<file path="src/rtl/axicb_rd_pkg.sv">
// Shared constants and address decoding for the crossbar read switches.
// AR layout is {len, id, addr}; R layout is {data, resp, id}, LSB first.
package axicb_rd_pkg;

  localparam int MAX_SLV     = 16;
  localparam int MAP_ADDR_W  = 64;
  localparam int TGT_W       = 5;
  localparam int LEN_W       = 8;
  localparam int RESP_W      = 2;

  localparam int ARCH_ADDR_LSB = 0;
  localparam int RCH_ID_LSB    = 0;

  localparam logic [RESP_W-1:0] RESP_DECERR = 2'b11;

  function automatic int arch_id_lsb(input int addr_w);
    return ARCH_ADDR_LSB + addr_w;
  endfunction

  function automatic int arch_len_lsb(input int addr_w, input int id_w);
    return ARCH_ADDR_LSB + addr_w + id_w;
  endfunction

  // Map vectors use a fixed 64-bit stride; returns the lowest hit, or
  // slv_nb (the DECERR pseudo-target) when nothing matches.
  function automatic logic [TGT_W-1:0] addr_decode(
    input logic [MAP_ADDR_W-1:0]         addr,
    input logic [MAX_SLV*MAP_ADDR_W-1:0] start_vec,
    input logic [MAX_SLV*MAP_ADDR_W-1:0] end_vec,
    input logic [MAX_SLV-1:0]            routes,
    input int                            slv_nb
  );
    logic [TGT_W-1:0] tgt;
    tgt = TGT_W'(slv_nb);
    for (int i = MAX_SLV - 1; i >= 0; i--) begin
      if (i < slv_nb && routes[i] &&
          addr >= start_vec[i*MAP_ADDR_W +: MAP_ADDR_W] &&
          addr <= end_vec[i*MAP_ADDR_W +: MAP_ADDR_W])
        tgt = TGT_W'(i);
    end
    return tgt;
  endfunction

endpackage

</file>
<file path="src/rtl/axicb_scfifo.sv">
// Single-clock FIFO; PASS_THRU=1 lets a push reach data_out while empty.
module axicb_scfifo #(
  parameter int DATA_W     = 8,
  parameter int DEPTH_LOG2 = 2,
  parameter int PASS_THRU  = 0
) (
  input  logic              aclk,
  input  logic              aresetn,
  input  logic              srst,
  input  logic              push,
  input  logic [DATA_W-1:0] data_in,
  output logic              full,
  input  logic              pull,
  output logic [DATA_W-1:0] data_out,
  output logic              empty
);

  localparam int DEPTH = 1 << DEPTH_LOG2;

  logic [DATA_W-1:0]   mem [DEPTH];
  logic [DEPTH_LOG2:0] wr_ptr;
  logic [DEPTH_LOG2:0] rd_ptr;
  logic                mem_empty;

  assign mem_empty = (wr_ptr == rd_ptr);
  assign full      = (wr_ptr[DEPTH_LOG2] != rd_ptr[DEPTH_LOG2]) &&
                     (wr_ptr[DEPTH_LOG2-1:0] == rd_ptr[DEPTH_LOG2-1:0]);

  // NOTE: storage is left unreset; the pointers alone define validity.
  always_ff @(posedge aclk) begin
    if (push && !full)
      mem[wr_ptr[DEPTH_LOG2-1:0]] <= data_in;
  end

  always_ff @(posedge aclk or negedge aresetn) begin
    if (!aresetn) begin
      wr_ptr <= '0;
      rd_ptr <= '0;
    end else if (srst) begin
      wr_ptr <= '0;
      rd_ptr <= '0;
    end else begin
      if (push && !full)
        wr_ptr <= wr_ptr + 1'b1;
      if (pull && !empty)
        rd_ptr <= rd_ptr + 1'b1;
    end
  end

  generate
    if (PASS_THRU != 0) begin : g_pass
      assign data_out = mem_empty ? data_in : mem[rd_ptr[DEPTH_LOG2-1:0]];
      assign empty    = mem_empty && !push;
    end else begin : g_reg
      assign data_out = mem[rd_ptr[DEPTH_LOG2-1:0]];
      assign empty    = mem_empty;
    end
  endgenerate

endmodule

</file>
<file path="src/rtl/axicb_slv_switch_rd_ord.sv">
// Master-side read switch: routes AR to one slave, returns R in order by
// only switching targets once outstanding reads drain; answers misses with DECERR.
module axicb_slv_switch_rd_ord
  import axicb_rd_pkg::*;
#(
  parameter int AXI_ADDR_W    = 32,
  parameter int AXI_ID_W      = 8,
  parameter int AXI_SIGNALING = 1,
  parameter int SLV_NB        = 4,
  parameter logic [SLV_NB-1:0]            MST_ROUTES     = '1,
  parameter logic [SLV_NB*AXI_ADDR_W-1:0] SLV_START_ADDR = '0,
  parameter logic [SLV_NB*AXI_ADDR_W-1:0] SLV_END_ADDR   = '0,
  parameter int MAX_OSTDG     = 8,
  parameter int MR_DEPTH_LOG2 = 2,
  parameter int ARCH_W        = 48,
  parameter int RCH_W         = 42
) (
  input  logic                    aclk,
  input  logic                    aresetn,
  input  logic                    srst,
  input  logic                    i_arvalid,
  output logic                    i_arready,
  input  logic [ARCH_W-1:0]       i_arch,
  output logic                    i_rvalid,
  input  logic                    i_rready,
  output logic                    i_rlast,
  output logic [RCH_W-1:0]        i_rch,
  output logic [SLV_NB-1:0]       o_arvalid,
  input  logic [SLV_NB-1:0]       o_arready,
  output logic [ARCH_W-1:0]       o_arch,
  input  logic [SLV_NB-1:0]       o_rvalid,
  output logic [SLV_NB-1:0]       o_rready,
  input  logic [SLV_NB-1:0]       o_rlast,
  input  logic [SLV_NB*RCH_W-1:0] o_rch,
  output logic                    busy
);

  localparam int CNT_W   = $clog2(MAX_OSTDG) + 1;
  localparam int ID_LSB  = arch_id_lsb(AXI_ADDR_W);
  localparam int LEN_LSB = arch_len_lsb(AXI_ADDR_W, AXI_ID_W);
  localparam int RDATA_W = RCH_W - AXI_ID_W - RESP_W;
  localparam int MR_W    = LEN_W + AXI_ID_W;
  localparam logic [TGT_W-1:0] ERR_TGT = TGT_W'(SLV_NB);

  logic [MAX_SLV*MAP_ADDR_W-1:0] start_vec, end_vec;
  logic [TGT_W-1:0]    tgt, cur_tgt;
  logic [CNT_W-1:0]    ostdg_cnt;
  logic [LEN_W-1:0]    beat_cnt;
  logic                allow, slv_ready, tgt_err, ar_hs, r_last_hs;
  logic                dec_sel, dec_hs;
  logic [LEN_W-1:0]    ar_len, mr_len;
  logic [AXI_ID_W-1:0] mr_id;
  logic [MR_W-1:0]     mr_out;
  logic                mr_full, mr_empty;

  // Re-pack the address map onto the package's fixed decode stride.
  always_comb begin
    start_vec = '0;
    end_vec   = '0;
    for (int i = 0; i < SLV_NB; i++) begin
      start_vec[i*MAP_ADDR_W +: MAP_ADDR_W] = MAP_ADDR_W'(SLV_START_ADDR[i*AXI_ADDR_W +: AXI_ADDR_W]);
      end_vec[i*MAP_ADDR_W +: MAP_ADDR_W]   = MAP_ADDR_W'(SLV_END_ADDR[i*AXI_ADDR_W +: AXI_ADDR_W]);
    end
  end

  assign tgt = addr_decode(MAP_ADDR_W'(i_arch[ARCH_ADDR_LSB +: AXI_ADDR_W]),
                           start_vec, end_vec, MAX_SLV'(MST_ROUTES), SLV_NB);
  assign tgt_err = (tgt == ERR_TGT);
  assign ar_len  = (AXI_SIGNALING != 0) ? i_arch[LEN_LSB +: LEN_W] : '0;

  // A switch is also legal when the single outstanding read completes now.
  assign allow = (ostdg_cnt == '0) ||
                 ((tgt == cur_tgt) && (ostdg_cnt < CNT_W'(MAX_OSTDG))) ||
                 ((ostdg_cnt == CNT_W'(1)) && r_last_hs);

  // NOTE: every combinational output gets a default first so no latch is inferred.
  always_comb begin
    o_arvalid = '0;
    slv_ready = 1'b0;
    for (int i = 0; i < SLV_NB; i++) begin
      if (tgt == TGT_W'(i)) begin
        o_arvalid[i] = i_arvalid && allow;
        slv_ready    = o_arready[i];
      end
    end
  end

  assign i_arready = allow && (tgt_err ? !mr_full : slv_ready);
  assign ar_hs     = i_arvalid && i_arready;
  assign o_arch    = i_arch;

  assign {mr_len, mr_id} = mr_out;
  assign dec_sel = (cur_tgt == ERR_TGT);

  always_comb begin
    i_rvalid = 1'b0;
    i_rlast  = 1'b0;
    i_rch    = '0;
    o_rready = '0;
    if (dec_sel) begin
      i_rvalid = !mr_empty;
      i_rlast  = !mr_empty && (beat_cnt == mr_len);
      i_rch    = {{RDATA_W{1'b0}}, RESP_DECERR, mr_id};
    end else begin
      for (int i = 0; i < SLV_NB; i++) begin
        if (cur_tgt == TGT_W'(i)) begin
          i_rvalid    = o_rvalid[i];
          i_rlast     = o_rlast[i];
          i_rch       = o_rch[i*RCH_W +: RCH_W];
          o_rready[i] = i_rready;
        end
      end
    end
  end

  assign r_last_hs = i_rvalid && i_rready && i_rlast;
  assign dec_hs    = dec_sel && !mr_empty && i_rready;

  axicb_scfifo #(
    .DATA_W     (MR_W),
    .DEPTH_LOG2 (MR_DEPTH_LOG2),
    .PASS_THRU  (0)
  ) u_mr_fifo (
    .aclk     (aclk),
    .aresetn  (aresetn),
    .srst     (srst),
    .push     (ar_hs && tgt_err),
    .data_in  ({ar_len, i_arch[ID_LSB +: AXI_ID_W]}),
    .full     (mr_full),
    .pull     (dec_hs && i_rlast),
    .data_out (mr_out),
    .empty    (mr_empty)
  );

  // NOTE: state registers use non-blocking assignments so every update sees pre-edge values.
  always_ff @(posedge aclk or negedge aresetn) begin
    if (!aresetn) begin
      cur_tgt   <= '0;
      ostdg_cnt <= '0;
      beat_cnt  <= '0;
    end else if (srst) begin
      cur_tgt   <= '0;
      ostdg_cnt <= '0;
      beat_cnt  <= '0;
    end else begin
      if (ar_hs)
        cur_tgt <= tgt;
      unique case ({ar_hs, r_last_hs})
        2'b10:   ostdg_cnt <= ostdg_cnt + CNT_W'(1);
        2'b01:   if (ostdg_cnt != '0) ostdg_cnt <= ostdg_cnt - CNT_W'(1);
        default: ;
      endcase
      if (dec_hs)
        beat_cnt <= i_rlast ? '0 : beat_cnt + 1'b1;
    end
  end

  assign busy = (ostdg_cnt != '0);

  a_no_underflow : assert property (@(posedge aclk) disable iff (!aresetn)
    r_last_hs |-> (ostdg_cnt != '0));

endmodule

</file>
<file path="config.mk">
export PLATFORM = ihp-sg13g2
export DESIGN_NAME = axicb_slv_switch_rd_ord
export DESIGN_NICKNAME = d
export VERILOG_FILES = /design/src/rtl/axicb_rd_pkg.sv /design/src/rtl/axicb_scfifo.sv /design/src/rtl/axicb_slv_switch_rd_ord.sv
export SDC_FILE = /design/constraint.sdc
export NUM_CORES = 1
export LEC_CHECK = 0
export CORE_ASPECT_RATIO = 1.1
export CORE_MARGIN = 18
export CORE_UTILIZATION = 40
export CTS_CLUSTER_DIAMETER = 100
export DETAILED_ROUTE_END_ITERATION = 6
export DONT_BUFFER_PORTS = 1
export HOLD_SLACK_MARGIN = 0.02
export PLACE_DENSITY = 0.64
export SYNTH_ARGS = -nofsm -noshare
export SYNTH_HDL_FRONTEND = slang
export SYNTH_HIERARCHICAL = 1
export SYNTH_SLANG_ARGS = --single-unit
export TNS_END_PERCENT = 1
</file>
<file path="constraint.sdc">
create_clock -name aclk -period 3.2 [get_ports aclk]
set_clock_uncertainty 0.2 [all_clocks]
set_input_delay 0.48 -clock aclk [delete_from_list [all_inputs] [get_ports aclk]]
set_output_delay 0.48 -clock aclk [all_outputs]
set_load 0.05 [all_outputs]
</file>
* Yosys cells after proc, flatten, opt, wreduce, memory -nomap -nowiden
Memories as Yosys holds them, arrays and structs flattened. Cells that the tools add are included.
Word-level totals: output and inout bits 102, RAM bits 64, latch bits 0, bits in read-only memories 0, logic and storage cells 105, register bits 23, memories kept 1
Memory list:
- u_mr_fifo.mem | depth 4, bits a word 16, read ports 1, clocked after Yosys merged registers in 0, write ports 1, RTL line axicb_scfifo.sv:20 | logic [DATA_W-1:0] mem [DEPTH];
Cells by class: $lt $le $gt $ge 3, equal/unequal tests 17, mux-type cells 44, $add $sub $neg 5, reductions and logical operators 30, div/mod/pow operators 0, multiply operators 0, bitwise logic cells 0, shifts and indexed selects 0
Operator list (number):
- $mux 42 | 5
- $ge 32x1->1 const B | 1
- $le 32x1->1 const B | 1
- $mux 1 | 25
- $mux 8 | 3
- $eq 5x2->1 const B | 4
- $logic_and 1x1->1 | 16
- $mux 3 | 5
- $mux 4 | 3
- $eq 5x1->1 const B | 2
- $eq 5x3->1 const B | 2
- $logic_not 5->1 | 2
- $mux 5 | 2
- $add 8x1->8 const B | 1
- $eq 8x8->1 | 1
- $pmux 4 s2 | 1
- $reduce_bool 2->1 | 4
- $add 3x1->3 const B | 2
- $eq 5x5->1 | 1
- $add 4x1->4 const B | 1
- $eq 4x1->1 const B | 1
- $logic_not 4->1 | 1
- $lt 4x4->1 const B | 1
- $reduce_bool 4->1 | 1
- 11 further kinds | 13

* Longest topological paths before layout
Gate-level depths: netlist (run 1).
depth in word-level cells 16, depth in mapped cells 15, mapped depth without buffers 12

* By module
The synthesis (run 1) kept the hierarchy.
Modules (own cells, without submodules):
- axicb_scfifo | cells each 195, instances 1, area an instance 5720.8 um^2
- axicb_slv_switch_rd_ord | cells each 259, instances 1, area an instance 3042.7 um^2

* Worst setup path before layout (run 1)
No wires, ideal clock.
path kind reg-to-reg, from register u_mr_fifo.rd_ptr[0], to memory u_mr_fifo/mem[0][10] in the netlist's numbering, arrival 2537 ps, setup slack 341 ps, required time 2878 ps, buffers on the path 3, stages on the path, launching flop included 15, cell sequence dfrbpq_1 buf_2 buf_2 mux4_1 xor2_1 nor4_2 nand4_1 nand2_1 o21ai_1 o21ai_1 and2_1 inv_1 nor4_2 buf_8 mux2_1
On the way: longest elaborated chain between the ends 13
Ends and longest elaborated chain:
- from (decl) | RTL line axicb_scfifo.sv:22 | logic [DEPTH_LOG2:0] rd_ptr;
- from (signal assigned) | RTL line axicb_scfifo.sv:46 | rd_ptr <= rd_ptr + 1'b1;
- $mem_v2 4x16
- via mr_out[8] | RTL line axicb_slv_switch_rd_ord.sv:53 | logic [MR_W-1:0] mr_out;
- $eq 8x8->1 | RTL line axicb_slv_switch_rd_ord.sv:102 | i_rlast = !mr_empty && (beat_cnt == mr_len);
- $logic_and 1x1->1 | RTL line axicb_slv_switch_rd_ord.sv:102
- $mux 1 | RTL line axicb_slv_switch_rd_ord.sv:100 | if (dec_sel) begin
- $logic_and 1x1->1 | RTL line axicb_slv_switch_rd_ord.sv:116 | assign r_last_hs = i_rvalid && i_rready && i_rlast;
- $logic_and 1x1->1 | RTL line axicb_slv_switch_rd_ord.sv:74 | ((ostdg_cnt == CNT_W'(1)) && r_last_hs);
- $logic_or 1x1->1 | RTL line axicb_slv_switch_rd_ord.sv:73 | ((tgt == cur_tgt) && (ostdg_cnt < CNT_W'(MAX_OSTDG))) ||
- $logic_and 1x1->1 | RTL line axicb_slv_switch_rd_ord.sv:88 | assign i_arready = allow && (tgt_err ? !mr_full : slv_ready);
- $logic_and 1x1->1 | RTL line axicb_slv_switch_rd_ord.sv:89 | assign ar_hs = i_arvalid && i_arready;
- $logic_and 1x1->1 | RTL line axicb_slv_switch_rd_ord.sv:127 | .push (ar_hs && tgt_err),
- $logic_and 1x1->1 | RTL line axicb_scfifo.sv:31 | if (push && !full)
- $mux 1 | RTL line axicb_scfifo.sv:31
- $mux 1 (not written as such) | RTL line axicb_scfifo.sv:32 | mem[wr_ptr[DEPTH_LOG2-1:0]] <= data_in;
- to (decl) | RTL line axicb_scfifo.sv:20
The timed path passes the listed nets, and every way through them passes these cells.

* Worst setup path in the final report (run 1)
from register u_mr_fifo.rd_ptr[0], to memory u_mr_fifo/mem[0][10] in the netlist's numbering
On the way: longest elaborated chain between the ends 13
Ends and longest elaborated chain:
- $eq 3x3->1 (*) | RTL line axicb_scfifo.sv:25 | assign mem_empty = (wr_ptr == rd_ptr);
- via mr_empty | RTL line axicb_slv_switch_rd_ord.sv:54 | logic mr_full, mr_empty;
- $logic_not 1->1 (*) | RTL line axicb_slv_switch_rd_ord.sv:101, axicb_slv_switch_rd_ord.sv:102
- $mux 1 or $logic_and 1x1->1 (tied branches) | RTL line axicb_slv_switch_rd_ord.sv:100, axicb_slv_switch_rd_ord.sv:102
- $logic_and 1x1->1 or $mux 1 (tied branches) | RTL line axicb_slv_switch_rd_ord.sv:116, axicb_slv_switch_rd_ord.sv:100
- $logic_and 1x1->1 (*) | RTL line axicb_slv_switch_rd_ord.sv:116
- $logic_and 1x1->1 (*) | RTL line axicb_slv_switch_rd_ord.sv:74
- $logic_or 1x1->1 (*) | RTL line axicb_slv_switch_rd_ord.sv:73
- $logic_and 1x1->1 (*) | RTL line axicb_slv_switch_rd_ord.sv:88
- $logic_and 1x1->1 (*) | RTL line axicb_slv_switch_rd_ord.sv:89
- $logic_and 1x1->1 (*) | RTL line axicb_slv_switch_rd_ord.sv:127
- $logic_and 1x1->1 (*) | RTL line axicb_scfifo.sv:31
- $mux 1 (*) | RTL line axicb_scfifo.sv:31
- $mux 1 (not written as such) (*) | RTL line axicb_scfifo.sv:32
Mark *: on every way through the listed nets, which the timed path passes. The rest lies on a longest branch.

==> reports/metrics.cfg, run 1 <==
[logic_synthesis]
synth_largest_area_cell = dfrbpq_1
yosys.area_share.simple_pct = 14.8
synthFlopType = dfrbpq_1
yosysWarnings = 4
avgSynthCellArea_um2 = 19.3
synth_comb_area_leader = multiplexers
synthMuxAreaShare_pct = 23.1
yosysUniqueCellTypes = 35
synth_compound_area_share_pct = 4.95
synth_area_leaders = dfrbpq_1 46%, mux2_1 16%, mux4_1 7.0%, buf_1 5.1%, nor2b_1 3.8%
synth-seq-cells = 83
synth_area_um2 = 8760
synth_top_area_share_pct = 46.4
syn-instance-count = 454
synth_seq_area_share_pct = 46.4
synthXorXnorAreaFrac_pct = 2.65

[setup_path]
startpoint_type = register
worstSetupEndpointType = register
arrival_ps = 2800
crit_fanout = 5
crit_required_ps = 3180
critPathKind = reg -> reg

[finish]
antenna_cells = 0
instances_no_fill = 511
fin_nets = 733
drive_gt1_share_pct = 7.24
layout-area-overhead-vs-synth_pct = 11.5

[pwr]
p_per_area_nw_per_um2 = 368
vdd_drop_max_mv = 4.83
power.internal_w = 0.00287
power.share.sequential_pct = 54.0
clkPwrFrac_pct = 30.6
power_leakage_nw = 788
swShare_pct = 20.0
comb_power_share_pct = 15.4
net-switching-power_w = 0.000718

[die]
die_area_um2 = 33900
ioPinCount = 335
start_util_pct = 41.2
core_area_um2 = 21300
die_h_um = 191
dieWidth_um = 177
tap_cells = 0
rows = 40

[timing]
slew_violations = 0
period_share_pct = 88.2
rsz0062_at_grt = no
fin_setup_tns_ps = 0
setup_viol = 0
maxSlewHeadroom_pct = 79.4
period_minus_slack_ps = 2820
fin_ws_ps = 377
fmax_mhz = 354
report.final.hold_viol_count = 0
drv_fanout = 1
worst_slew_pin_slew_ps = 516

[global_routing]
grt_pass1_vias = 3458
grt_max_degree = 20
grt_pass1_wl_um = 24800
overflow = 0
grt_util_all_layers_pct = 6.56
antenna_found_initial = 0

[route]
routed_wl_um = 16200
vias = 3237
first_pass_iters = 4
ant_nets = 0
wl_metal3_um = 7820
remaining_drc_errors = 0
wl_metal4_um = 247
wl_per_cell_um = 31.6
vias_per_cell = 6.33
routedLengthmetal2_um = 8100
drt-initial-drc-count = 147

[status]
violations = max-fanout violations
status = finished, violations left

[placement]
hpwl_um = 12900
gp_congestion = 0.585
io_buffers = 0
post-place-ws_ps = 324
post-place-cells = 480

[clock_network]
cts_buffers = 17
cts_sinks = 83
htreeDepth = 4
cts-root-buf = buf_8
cts_tree = built
clkTransAtPathRegs_ps = 30
clk_latency_ps = 300
cts_buffer_depth = 2

[min_path]
hold_path.class = in -> reg

[flow_run]
cap_violations = 0

## logic make-up after synthesis
family | after synthesis
compound gates | 43
buf+inv | 84
mux | 94
other cells | 2
simple gates | 132
xor+xnor | 16
flops | 83
## sequential cells by signal, indices dropped and copies added (netlist names)
signal            cells
u_mr_fifo/wr_ptr      3
u_mr_fifo/mem        64
ostdg_cnt             4
u_mr_fifo/rd_ptr      3
beat_cnt              8
cur_tgt               1
## path summary, 6_finish.rpt
| kind | cells past startpoint | from | slack, ps | endpoint |
|---|---|---|---|---|
| min reg2reg | 1 | u_mr_fifo/mem[0][11] | 120 | u_mr_fifo/mem[0][11] |
| max reg2reg | 14 | u_mr_fifo/rd_ptr[0] | 380 | u_mr_fifo/mem[0][10] |
| max in group asynchronous | 0 | aresetn | 2690 | u_mr_fifo/rd_ptr[1] |
| min | 1 | srst | 30 | ostdg_cnt[1] |
| min in group asynchronous | 0 | aresetn | 80 | beat_cnt[4] |
| max | 14 | u_mr_fifo/rd_ptr[0] | 380 | u_mr_fifo/mem[0][10] |
## timing repair
action	CTS	global route
gates resized for setup	0	0
hold buffers	0	1
setup buffers	0	0
endpoints found under the hold margin	0	5
## metal layers
metal	GRT usage, %	share of wire (%)	up-vias
Metal5	0	0	-
Metal4	0.280	1.5	0
Metal3	10.6	48	74
Metal2	15.9	50	1498
Metal1	-	-	1665
## final cells by class
cell class	instances	area, µm²
inverters	12	65.3
clock buffers	17	749
tie cells	70	508
repair buffers	31	323
clock inverters	13	70.8
fillers	1183	11500
flip-flops and latches	83	4070
multi-input cells	285	3990
## through the flow
step	cell area (µm²)	utilization, %	hold WS (ps)	power (W)
after detailed placement	8930	42.0	111	0.00251
final	9770	45.9	34.1	0.00359
after floorplan	9260	-	94.1	0.00247
after CTS	9750	45.9	32.0	0.00362
after global routing	9770	45.9	24.7	0.00373
after global placement	8930	42.0	108	0.00249
## placed cells by master, fill, tap and decap left out, drive strengths merged
cell and count:
nor2 10, a21oi 18, or3 6, xnor2 6, mux4 16, dlygate4sd3 1
and4 5, dfrbpq 83, nand3 8, mux2 78, tielo 6, o21ai 17
and2 10, buf 47, nor2b 38, nand2 18, nor3 10, xor2 10
or2 5, nand4 3, inv 25, and3 4, a221oi 3, a22oi 1
a21o 4, nor4 12, nand2b 3, tiehi 64
## critical path: stages (launching register included)
cell      delay, ps
dfrbpq_1        280
buf_1           240
xor2_1          200
nor3_1           80
nor2b_2         110
and2_1          140
nand4_1         140
nand2_1         150
o21ai_1         170
o21ai_1         100
and2_1          150
inv_1            80
nor4_2          240
buf_1           230
mux2_1          200
## power by group through the flow
stage               Combinational, W  Clock [W]  Sequential, W
global route                0.000598    0.00117        0.00197
global placement            0.000546          0        0.00195
finish                      0.000553    0.00110        0.00194
CTS                         0.000557    0.00112        0.00195
floorplan                   0.000560          0        0.00191
detailed placement          0.000553          0        0.00196
## Yosys cell counts (3+ instances only)
cell type / count
a21oi_1: 16
mux2_1: 78
nand2b_1: 3
nor2_1: 10
buf_8: 5
a21o_1: 4
or2_1: 5
nor3_2: 4
and3_1: 4
xor2_1: 10
o21ai_1: 17
buf_2: 3
or3_1: 6
a221oi_1: 3
and2_1: 10
nor2b_1: 37
buf_1: 61
nor4_1: 10
nand4_1: 3
nor3_1: 6
buf_4: 3
dfrbpq_1: 83
nand2_1: 18
xnor2_1: 6
mux4_1: 16
nand3_1: 8
and4_1: 3
inv_1: 12
Power figures use the tool's default switching activity.
==> run 2: changes to the inputs <==
PLACE_DENSITY = 0.55   (was 0.64)
==> run 2 against run 1 <==
Effect of this change:
- the run still ends with max-fanout violations unresolved
- register-to-register slack got worse by 110 ps
- sequential cell count did not move
- wire length is 6.2% higher
- core utilization is 0.11 points lower
- sequential share of layout area up 0.10 points
- critical path depth is 1 lower
- cell count is 0.39% higher
- design area down 0.24%
- clock power hardly changed
- die area stayed put
- via count shrank 0.90%
- sequential power is essentially flat
- largest power group unchanged
==> reports/metrics.cfg, run 2 (synthesis results as in run 1) <==
[pwr]
vdd_drop_max_mv = 3.35  ; -31%
power_leakage_nw = 778  ; -1.2%
p_total_w = 0.00360  ; about the same
p_per_area_nw_per_um2 = 369  ; +0.31%

[route]
remaining_drc_errors = 0  ; unchanged
drt-initial-drc-count = 125  ; -15%
vias_per_cell = 6.25  ; -1.3%
wl_per_cell_um = 33.5  ; +5.8%
routed_wl_um = 17200  ; +6.2%
first_pass_iters = 4  ; unchanged
ant_nets = 0  ; unchanged
vias = 3208  ; -0.90%

[timing]
whs_ps = 39.1  ; +5.02 ps
worst_slew_pin_slew_ps = 537  ; +20.1 ps
fin_ws_ps = 268  ; -109 ps
drv_fanout = 1  ; unchanged
maxSlewHeadroom_pct = 78.6  ; -0.80 points
fin_setup_tns_ps = 0  ; unchanged
fmax_mhz = 341  ; -3.7%
rsz0062_at_grt = no
report.final.hold_viol_count = 0  ; unchanged
period_share_pct = 91.6  ; +3.4 points
slew_violations = 0  ; unchanged
period_minus_slack_ps = 2930  ; +109 ps
setup_viol = 0  ; unchanged

[finish]
fin_util_pct = 45.8  ; -0.11 points
most-common-layout-cells = 83 x dfrbpq_1, 78 x mux2_1, 64 x tiehi
largest_reg_flops = 64  ; unchanged
antenna_cells = 0  ; unchanged
fin_nets = 735  ; +0.27%
layout-area-overhead-vs-synth_pct = 11.2
drive_gt1_share_pct = 6.63  ; -0.61 points
final_common_cell = dfrbpq_1
nFillCells = 1221  ; +3.2%

[clock_network]
cts_setup_buffers = 0  ; unchanged
cts_sinks = 83  ; unchanged
cts-root-buf = buf_8
clk_latency_ps = 290  ; about the same
htreeDepth = 4  ; unchanged
cts_tree = built
cts_buffer_depth = 2  ; unchanged
cts_buffers = 17  ; unchanged
clkTransAtPathRegs_ps = 30  ; about the same

[die]
dieWidth_um = 177  ; unchanged
core_area_um2 = 21300  ; unchanged
start_util_pct = 41.2  ; unchanged
die_h_um = 191  ; unchanged
die_area_um2 = 33900  ; unchanged
rows = 40  ; unchanged
tap_cells = 0  ; unchanged
ioPinCount = 335  ; unchanged

[setup_path]
crit_fanout = 8  ; +3
worstSetupEndpointType = register
crit_required_ps = 3180  ; about the same
crit_family = simple AND/OR/NAND/NOR gates
critPathKind = reg -> reg
max_stage_delay_ps = 360  ; +80 ps
crit_slowest_cell = dfrbpq_1
arrival_ps = 2910  ; +110 ps
startpoint_type = register
crit_chain = buf_2 -> mux4_1 -> xor2_1 -> nor4_2 -> nand4_1 -> nand2_1 -> o21ai_1 -> o21ai_1 -> and2_1 -> nand2_1 -> or3_1 -> buf_1 -> mux2_1
cp_num_buf_inv = 2  ; -1

[status]
status = finished, violations left
violations = max-fanout violations

[global_routing]
grt_pass1_wl_um = 25500  ; +2.7%
grt_max_degree = 20  ; unchanged
antenna_found_initial = 0  ; unchanged
grt_util_all_layers_pct = 6.82  ; +0.26 points
grt_pass1_vias = 3414  ; -1.3%
overflow = 0  ; unchanged

[placement]
io_buffers = 0  ; unchanged
post-place-ws_ps = 218  ; -106 ps
gp_congestion = 0.593  ; +1.4%
hpwl_um = 13500  ; +4.6%

[min_path]
hold_path.class = in -> reg

[flow_run]
cap_violations = 0  ; unchanged

-- run 2: changes by cell type in the layout (fill, tap and decap cells not counted) --
cell / delta
buf_8: -3
buf_4: +2
buf_2: -2
buf_1: +5
-- run 2: through the flow --
step           cell area (µm²)  cells
2_1_floorplan             9260    522
3_3_place_gp              8910    482
3_5_place_dp              8910    482
4_1_cts                   9730    512
5_1_grt                   9750    513
6_report                  9750    513
-- run 2: final cells by class --
cell class | instances | area (µm²) | area share, %
Sequential cell | 83 | 4070 | 41.7
Multi-Input combinational cell | 285 | 3990 | 40.9
Clock buffer | 17 | 749 | 7.69
Tie cell | 70 | 508 | 5.21
Timing Repair Buffer | 33 | 299 | 3.07
Clock inverter | 13 | 70.8 | 0.726
Inverter | 12 | 65.3 | 0.670
-- run 2: final timing paths --
check | from | end | slack, ps | cells after the start
setup / recovery | u_mr_fifo/rd_ptr[0] | u_mr_fifo/mem[2][10] | 270 | 13
hold / removal | srst | u_mr_fifo/rd_ptr[0] | 40 | 1
setup reg to reg | u_mr_fifo/rd_ptr[0] | u_mr_fifo/mem[2][10] | 270 | 13
hold reg to reg | u_mr_fifo/mem[0][10] | u_mr_fifo/mem[0][10] | 110 | 1
max in group asynchronous | aresetn | ostdg_cnt[0] | 2690 | 0
min in group asynchronous | aresetn | ostdg_cnt[2] | 80 | 0
-- run 2: worst register-to-register path, stage by stage, from the launching register on --
cell	delay [ps]
dfrbpq_1	360
buf_2	170
mux4_1	250
xor2_1	120
nor4_2	200
nand4_1	190
nand2_1	160
o21ai_1	170
o21ai_1	90
and2_1	150
nand2_1	100
or3_1	320
buf_1	190
mux2_1	160
-- run 2: where the power goes --
group / switching (W) / internal [W]
Combinational: 0.000276 / 0.000280
Clock: 0.000341 / 0.000759
Sequential: 0.000104 / 0.00183
Total: 0.000721 / 0.00287
-- run 2: per-layer routing --
metal	wire [µm]	GRT usage, %
Metal4	244	0.133
Metal3	8180	11.2
Metal5	0	0
Metal2	8740	16.6
-- run 2: timing repair --
item / CTS / global route
endpoints found under the setup margin: 0 / 1
gates resized for setup: 0 / 1
endpoints found under the hold margin: 0 / 4
hold buffers: 0 / 1
